## config.mk

```make
export PLATFORM = ihp-sg13g2
export DESIGN_NAME = hall_call_arbiter
export DESIGN_NICKNAME = d
export VERILOG_FILES = /design/src/rtl/hall_call_arbiter.sv
export SDC_FILE = /design/constraint.sdc
export NUM_CORES = 1
export LEC_CHECK = 0
export BUFFER_PORTS_ARGS = -buffer_cell sg13g2_buf_2
export CAP_MARGIN = 25
export CORE_MARGIN = 20
export CORE_UTILIZATION = 32
export DETAILED_ROUTE_END_ITERATION = 7
export GPL_TIMING_DRIVEN = 0
export SYNTH_ARGS = -nofsm -noshare
export SYNTH_HDL_FRONTEND = slang
export SYNTH_SLANG_ARGS = --single-unit
```

## constraint.sdc

```tcl
create_clock -name clk -period 3.65 [get_ports clk]
set_input_delay 0 -clock clk [delete_from_list [all_inputs] [get_ports clk]]
set_output_delay 0 -clock clk [all_outputs]
set_load 0.02 [all_outputs]
```

## src/rtl/hall_call_arbiter.sv

```systemverilog
// Hall call capture, lamp hold and round-robin offer to the car dispatcher.
// Define HALL_CALL_REQUEUE_EN to re-offer dispatched calls that time out.
module hall_call_arbiter #(
    parameter int NUM_FLOORS     = 8,
    parameter int FLOOR_W        = $clog2(NUM_FLOORS),
    parameter int TIMEOUT_CYCLES = 1024
) (
    input  logic                                 clk,
    input  logic                                 reset,
    input  logic [NUM_FLOORS-1:0]                request,
    input  logic [NUM_FLOORS-1:0]                request_direction_up_ndown,
    output logic [NUM_FLOORS-1:0]                ack,
    output logic [NUM_FLOORS-1:0]                lamp_up,
    output logic [NUM_FLOORS-1:0]                lamp_down,
    output logic                                 call_valid,
    output logic [FLOOR_W-1:0]                   call_floor,
    output logic                                 call_dir_up,
    input  logic                                 call_ready,
    input  logic                                 serviced_valid,
    input  logic [FLOOR_W-1:0]                   serviced_floor,
    input  logic                                 serviced_dir_up,
    output logic [$clog2(2*NUM_FLOORS+1)-1:0]    pending_count
);
    localparam int NC = 2 * NUM_FLOORS;
    localparam int IW = $clog2(NC);
    localparam int CW = $clog2(NC + 1);

    typedef enum logic {IDLE, OFFER} state_t;

    state_t                state_q, state_d;
    logic [NUM_FLOORS-1:0] req_q, ack_q, ack_d;
    logic [NC-1:0]         pend_q, pend_d, disp_q, disp_d;
    logic [NC-1:0]         cand, set_m, svc_m, acc_m, tmo_m;
    logic [IW-1:0]         rr_q, rr_d, pick, sel;
    logic                  found;
    logic [FLOOR_W-1:0]    floor_q, floor_d;
    logic                  dir_q, dir_d;
    logic [CW-1:0]         cnt_q, cnt_d;

    // Candidate bit 2f is the up call at floor f, 2f+1 the down call.
    assign sel = {floor_q, ~dir_q};

    always_comb begin
        ack_d = '0;
        set_m = '0;
        svc_m = '0;
        for (int f = 0; f < NUM_FLOORS; f++) begin
            if (request[f] && !req_q[f]) begin
                if (request_direction_up_ndown[f] && f != NUM_FLOORS - 1) begin
                    ack_d[f]     = 1'b1;
                    set_m[2*f]   = 1'b1;
                end else if (!request_direction_up_ndown[f] && f != 0) begin
                    ack_d[f]     = 1'b1;
                    set_m[2*f+1] = 1'b1;
                end
            end
        end
        if (serviced_valid) begin
            svc_m[{serviced_floor, ~serviced_dir_up}] = 1'b1;
        end
    end

    // A call being serviced this cycle is never selected for an offer.
    assign cand = pend_q & ~disp_q & ~svc_m;

    always_comb begin
        found = 1'b0;
        pick  = '0;
        for (int i = 0; i < NC; i++) begin
            if (!found && cand[(int'(rr_q) + i) % NC]) begin
                found = 1'b1;
                pick  = IW'((int'(rr_q) + i) % NC);
            end
        end
    end

    always_comb begin
        state_d = state_q;
        rr_d    = rr_q;
        floor_d = floor_q;
        dir_d   = dir_q;
        acc_m   = '0;
        unique case (state_q)
            IDLE: begin
                if (found) begin
                    state_d = OFFER;
                    floor_d = pick[IW-1:1];
                    dir_d   = ~pick[0];
                end
            end
            OFFER: begin
                if (call_ready) begin
                    acc_m[sel] = 1'b1;
                    rr_d       = sel + 1'b1;
                    state_d    = IDLE;
                end else if (svc_m[sel]) begin
                    state_d = IDLE;
                end
            end
        endcase
    end

    always_comb begin
        pend_d = (pend_q | set_m) & ~svc_m;
        disp_d = (disp_q | acc_m) & ~svc_m & ~tmo_m;
        cnt_d  = '0;
        for (int i = 0; i < NC; i++) begin
            cnt_d = cnt_d + CW'(pend_d[i]);
        end
    end

`ifdef HALL_CALL_REQUEUE_EN
    localparam int AW = $clog2(TIMEOUT_CYCLES);

    logic [AW-1:0] age_q [NC];

    always_ff @(posedge clk or negedge reset) begin
        if (!reset) begin
            for (int i = 0; i < NC; i++) age_q[i] <= '0;
        end else begin
            for (int i = 0; i < NC; i++) begin
                if (acc_m[i] || svc_m[i] || tmo_m[i]) begin
                    age_q[i] <= '0;
                end else if (disp_q[i]) begin
                    age_q[i] <= age_q[i] + 1'b1;
                end
            end
        end
    end

    always_comb begin
        tmo_m = '0;
        for (int i = 0; i < NC; i++) begin
            tmo_m[i] = disp_q[i] && pend_q[i] &&
                       age_q[i] == AW'(TIMEOUT_CYCLES - 1);
        end
    end
`else
    // Dispatched calls stay dispatched until serviced.
    assign tmo_m = (TIMEOUT_CYCLES > 0) ? '0 : '0;
`endif

    always_ff @(posedge clk or negedge reset) begin
        if (!reset) begin
            state_q <= IDLE;
            req_q   <= '0;
            ack_q   <= '0;
            pend_q  <= '0;
            disp_q  <= '0;
            rr_q    <= '0;
            floor_q <= '0;
            dir_q   <= 1'b0;
            cnt_q   <= '0;
        end else begin
            state_q <= state_d;
            req_q   <= request;
            ack_q   <= ack_d;
            pend_q  <= pend_d;
            disp_q  <= disp_d;
            rr_q    <= rr_d;
            floor_q <= floor_d;
            dir_q   <= dir_d;
            cnt_q   <= cnt_d;
        end
    end

    always_comb begin
        lamp_up   = '0;
        lamp_down = '0;
        for (int f = 0; f < NUM_FLOORS; f++) begin
            lamp_up[f]   = pend_q[2*f];
            lamp_down[f] = pend_q[2*f+1];
        end
    end

    assign ack           = ack_q;
    assign call_valid    = (state_q == OFFER);
    assign call_floor    = floor_q;
    assign call_dir_up   = dir_q;
    assign pending_count = cnt_q;
endmodule

```

==> metrics.txt, run 1 <==
synth top area cells=dfrbpq_1 (30%), a221oi_1 (8.1%), a21oi_1 (4.5%); antenna viol nets, final=0; critical path cell sequence=buf_2 -> buf_1 -> buf_1 -> buf_1 -> buf_1 -> buf_1 -> buf_1 -> a221oi_1 -> nor4_1 -> mux2_1 -> or2_1 -> or3_1 -> buf_4 -> nor3_1 -> o21ai_1 -> nand3_1 -> nor4_1 -> nor2_1; max-fanout violation count=1; pwr dens=between 400 and 500 mW/mm^2; initial DRC count=between 400 and 500; CP required=~3.8 ns; Yosys top cell area share=between 30% and 40%; Site Rows=between 40 and 50; Die ar.=approximately 0.047 mm^2; # DRC=0; DR pass1 iterations=4; FMAX=around 340 MHz; CP max stage cell=nor4_1; outcome=finished with violations; post-route cell area=approximately 0.012 mm^2; CP Capture Type=register; largest area contributor in the netlist=dfrbpq_1; gr busiest metal=Metal2; first-pass GRT wire length=~40000 um; post-cts sizing count=0; initial antenna violation count=0; delay-heaviest family, CP=buffers and inverters; final hold vios=0; largest net degree at the start of global routing=17; CP max FO=8; Wirelength per Cell=30.4 um; chip width=roughly 220 um; Non-Filler Instances=roughly 850; cell mode on critical path=buf_1; grt Metal3 use=a little under an eighth; CTS sink count=between 60 and 70; dpl hpwl=around 21000 um; sequential fraction of the synthesis area=30.3%; delay of the slowest critical-path stage=approximately 0.28 ns; arrival time at the worst endpoint=roughly 3.2 ns; GRT overflow=0; YS warnings=1; Starting Density=approximately a third; Slew HR=78.4%; Metal4 global-route usage=0.271%; Synth Register Bits=62; DR vias=5926; clk_skew=between 0.007 and 0.008 ns; CTS max path bufs=2; clock root cell=buf_8; final slew viol count=0; Tapcells=0; Setup TNS=0 ns; Bufs and invs on worst path=8; post-placement cell area=around 0.011 mm^2; Final min period=a little under 3 ns; Post-Route WL=25800 um; Ports=58; Area Growth Syn to Fin=18.3%; number of global-route vias before repair=about 6000; Metal2 Use GR=18.7%; share of layout cells above drive strength 1=between 10% and 20%; worst-margin pin slew=about 0.54 ns; max-cap viol count=0; GRT Total Usage=around 7.4%; Via-to-Cell Ratio=roughly 7; Hold Crit Class=input pin to register; Placed Instances=between 800 and 900; failing checks=fanout limit; Layout Nets=approximately 870; H-tree Lvls=4; n_diodes=0; Mapped Area=about 0.01 mm^2; fillers=approximately 2000; startpoint types=register; worst skew pair latency=~0.3 ns; RSZ-0062 raised after global routing=no; Max IR drop VDD=approximately 5200 uV; die height=217 um; LEAKAGE=~1200 nW; Synth Flop Type=dfrbpq_1; crit share post-route=between 80% and 90%; Unique masters post-synth=39; Post-Synthesis Cells=roughly 720; mean area per synthesized cell=~14 um^2; Port-buffer cells=56; RePlAce Congestion=0.506; # setup viols final=0; WS Path Type=register to register; clk slew on worst S/H paths=roughly 0.030 ns; Fin Hold WS=0.0267 ns; core region area=0.0307 mm^2; Net Count, Synth=740; total CTS buffers=17; CTS tree=done
## registers in the layout, summed over array words and instances (netlist names)
register / flops
ack: 8
call_dir_up: 1
call_floor: 3
call_valid: 1
disp_q: 16
pend_q: 16
pending_count: 5
req_q: 8
rr_q: 4
## kinds of logic (layout without fill, tap and decap cells)
kind of cell           count (synthesis)  after routing  share of synthesized area [%]
AO/OA/AOI/OAI                        191            191                           21.3
XOR/XNOR                              29             29                           4.20
buffers and inverters                 96            228                           8.09
flip-flops                            62             62                           30.3
multiplexers                          25             25                           5.92
AND/OR/NAND/NOR                      313            313                           30.2
## path summary, 6_finish.rpt
check | from | endpoint | slack [ns] | depth (start not counted)
max | rr_q[0]$_DFFE_PN0P_ | call_floor[1]$_DFFE_PN0P_ | 0.67 | 18
min | request_direction_up_ndown[2] | pend_q[5]$_DFF_PN0_ | 0.03 | 4
max reg2reg | rr_q[0]$_DFFE_PN0P_ | call_floor[1]$_DFFE_PN0P_ | 0.67 | 18
min reg2reg | disp_q[10]$_DFF_PN0_ | disp_q[10]$_DFF_PN0_ | 0.28 | 2
max in group asynchronous | reset | disp_q[10]$_DFF_PN0_ | 2.79 | 5
min in group asynchronous | reset | rr_q[3]$_DFFE_PN0P_ | 0.05 | 2
## worst min-delay path: cells and delay by family
family / cells / cell delay, ns
compound gates: 1 / 0.12
buf+inv: 2 / 0.10
simple gates: 1 / 0.07
## Yosys cell counts, drive strengths merged (18+ instances only)
master	instances
buf	53
nor3	36
dfrbpq	62
xnor2	21
a22oi	20
and2	20
nand2b	31
a21oi	54
inv	43
nand2	46
o21ai	50
nand3	20
mux2	18
nor2	56
a221oi	56
nor4	18
## final cells by class
type / instances / area, um^2 / area share, %
multi-input cells: 558 / 6170 / 52.1
flip-flops and latches: 62 / 3040 / 25.6
repair buffers: 113 / 1080 / 9.07
clock buffers: 17 / 749 / 6.32
plain buffers: 53 / 572 / 4.82
inverters: 43 / 240 / 2.02
clock inverters: 2 / 10.9 / 0.0918
## layer usage
metal | part of all wire (%) | wire [um] | up-vias
Metal4 | 4.8 | 1230 | 3
Metal2 | 52 | 13400 | 2777
Metal3 | 43 | 11200 | 195
Metal1 | - | - | 2951
Metal5 | 0.050 | 13 | -
## layout by cell type (no fill, tap or decap), types with 14 or more instances in the layout
cell	n
dfrbpq_1	62
xnor2_1	21
mux2_1	18
nand3_1	20
nor3_1	36
nor2_1	55
buf_2	66
dlygate4sd3_1	17
o21ai_1	50
inv_1	44
nand2b_1	29
buf_16	16
a22oi_1	20
a221oi_1	56
nor2b_1	15
and2_1	19
a21oi_1	50
nand2_1	46
or4_1	14
buf_1	66
## stage by stage
step,setup slack (ns),util (%),power [mW]
floorplan,1.50,-,3.23
global placement,0.966,34.3,3.86
detailed placement,0.644,35.2,3.95
CTS,0.651,38.6,4.89
global route,0.322,38.6,5.24
finish,0.667,38.6,4.91
## what timing repair did
| action | in CTS | in global routing |
|---|---|---|
| hold buffers | 17 | 0 |
| endpoints found under the hold margin | 22 | 0 |
| setup buffers | 0 | 0 |
## report_power, final
group | total [mW] | internal (mW) | switching, mW
registers | 1.21 | 1.15 | 0.0613
logic | 2.79 | 1.10 | 1.70
clock network | 0.904 | 0.656 | 0.247
No activity file was read; power rests on OpenSTA's default activity.
==> run 2, diff against run 1 <==
- clock period: 3.65 -> 2.92 ns (I/O delays scaled with it)
==> run 2 against run 1 <==
Compared with the run above: the run still ends with fanout limit unresolved; cell count is 0.24% higher; first-iteration DRC count fell by 4.2%; sequential power increased by 25%; via count up 0.64%; die area unchanged; sequential share of layout area fell by 0.23 points; clock-buffer cell count did not move; global-route usage stayed put; critical endpoint unchanged; cell area is 0.89% higher; worst setup slack got worse by 0.43 ns; utilization increased by 0.34 points.
==> metrics.txt, run 2 (synthesis results as in run 1) <==
startpoint types=register; pwr dens=519 mW/mm^2; GRT overflow=0; H-tree Lvls=4; core region area=around 0.031 mm^2; # setup viols final=0; critical path endpoint=call_floor[1]$_DFFE_PN0P_; Layout Nets=approximately 870; final slew viol count=0; Slew HR=between 80% and 90%; Via-to-Cell Ratio=approximately 7; arrival time at the worst endpoint=2.86 ns; Post-Route WL=about 26000 um; LEAKAGE=around 1200 nW; Area Growth Syn to Fin=19.4%; critical path cell sequence=buf_2 -> buf_1 -> buf_2 -> buf_1 -> buf_2 -> buf_1 -> buf_2 -> a221oi_1 -> nor4_2 -> mux2_1 -> or2_1 -> or3_1 -> buf_4 -> nor3_1 -> o21ai_1 -> nand3_1 -> nor4_1 -> nor2_1; final hold vios=0; CP required=3.09 ns; Site Rows=46; Bufs and invs on worst path=8; clk_skew=roughly 0.0092 ns; CP max stage cell=nor4_2; CTS tree=done; worst r2r src=rr_q[0]$_DFFE_PN0P_; antenna viol nets, final=0; part of the power in registers=24.4%; WL Metal4=around 1500 um; RePlAce Congestion=just over 0.5; # DRC=0; number of global-route vias before repair=about 6000; worst skew pair latency=roughly 0.30 ns; clk slew on worst S/H paths=about 0.03 ns; CP max FO=8; Starting Density=between 30% and 40%; CTS max path bufs=2; max-cap viol count=0; largest net degree at the start of global routing=17; Die ar.=0.0471 mm^2; chip width=between 200 and 250 um; Metal3 wire len=approximately 11000 um; FMAX=373 MHz; Wirelength per Cell=approximately 31 um; Clk pwr share=a little under a fifth; combinational power share=57.3%; delay of the slowest critical-path stage=roughly 0.20 ns; total CTS buffers=17; die height=217 um; Port-buffer cells=56; initial antenna violation count=0; post-route cell area=between 0.01 and 0.015 mm^2; post-placement cell area=~0.011 mm^2; NetSw=2.54 mW; Max IR drop VDD=6570 uV; crit share post-route=just over 90%; DR pass1 iterations=5; share of layout cells above drive strength 1=between 10% and 20%; Pint=3.67 mW; Final min period=approximately 2.7 ns; Levels on crit path=18; GRT Total Usage=under 10%; CP Capture Type=register; Metal2 wire length=around 13000 um; Hold Crit Class=input pin to register; cell mode on critical path=buf_2; most frequent cells in the layout=buf_2 (73), dfrbpq_1 (62), buf_1 (61), a221oi_1 (56), nor2_1 (55); worst-margin pin slew=about 0.49 ns; dpl hpwl=~21000 um; n_diodes=0; RR Endpoint=call_floor[1]$_DFFE_PN0P_; delay-heaviest family, CP=buffers and inverters; Worst Setup SP=rr_q[0]$_DFFE_PN0P_; Largest regs=disp_q (16), pend_q (16); RSZ-0062 raised after global routing=yes; commonest non-fill, non-tap cell in the layout=buf_2; first-pass GRT wire length=between 40000 and 50000 um; r2r setup slk=between 0.2 and 0.25 ns; Net Sw Frac=about two fifths; Tot Pwr=~6.2 mW; Ports=58; initial DRC count=between 400 and 500; hold depth=4; clock root cell=buf_8; CTS sink count=62; failing checks=fanout limit; DR vias=around 6000; Tapcells=0; outcome=finished with violations; max-fanout violation count=1; R2R depth=18; WS Path Type=register to register
run 2: tightest hold or removal path, delay by kind of cell:
family | cells | cell delay (ns)
compound gates | 1 | 0.12
buf+inv | 2 | 0.10
simple gates | 1 | 0.07
run 2: stage by stage:
| stage | util [%] | hold slack (ns) | setup TNS (ns) | setup slack, ns | instances |
|---|---|---|---|---|---|
| 3_3_place_gp | 34.3 | 0.0973 | 0 | 0.236 | 772 |
| 2_1_floorplan | - | 0.0322 | 0 | 0.772 | 716 |
| 4_1_cts | 38.6 | 0.0106 | 0 | 0.00563 | 848 |
| 6_report | 39.0 | 0.0267 | 0 | 0.236 | 850 |
| 5_1_grt | 39.0 | 0.0139 | -0.0212 | -0.0212 | 850 |
| 3_5_place_dp | 35.2 | 0.0993 | -0.192 | -0.0855 | 812 |
run 2: worst min path at each step:
stage	start	to	slack, ns
5_1_grt	serviced_floor[0]	disp_q[5]$_DFF_PN0_	0.01
3_5_place_dp	request[5]	req_q[5]$_DFF_PN0_	0.1
4_1_cts	request_direction_up_ndown[2]	pend_q[5]$_DFF_PN0_	0.01
6_report	request_direction_up_ndown[2]	pend_q[5]$_DFF_PN0_	0.03
3_3_place_gp	request[1]	req_q[1]$_DFF_PN0_	0.1
2_1_floorplan	request[0]	req_q[0]$_DFF_PN0_	0.03
run 2: layout make-up:
type	count	area (um^2)
multi-input combinational	558	6250
inverter	43	240
timing repair buffer	115	1100
sequential	62	3040
clock buffer	17	749
clock inverter	2	10.9
buffer	53	573
fill	1980	18800
run 2: routing by layer:
metal   GRT usage [%]  vias to the layer above  part of all wire [%]
Metal1              -                     2958                     -
Metal2           18.7                     2780                    51
Metal3           11.3                      224                    43
Metal4          0.271                        2                   5.8
Metal5              0                        -                 0.031
run 2: what timing repair did:
item / 4_1_cts / 5_1_grt
setup buffers: 0 / 2
setup endpoints to repair: 2 / 5
hold endpoints to repair: 22 / 0
hold buffers: 17 / 0
pin swaps: 0 / 2
resized for setup: 1 / 13
run 2: power by group through the flow:
stage | clock [mW] | sequential [mW] | combinational [mW]
3_5_place_dp | 0 | 1.52 | 3.41
6_report | 1.13 | 1.51 | 3.56
4_1_cts | 1.15 | 1.52 | 3.45
5_1_grt | 1.19 | 1.53 | 3.90
2_1_floorplan | 0 | 1.55 | 2.48
3_3_place_gp | 0 | 1.52 | 3.31
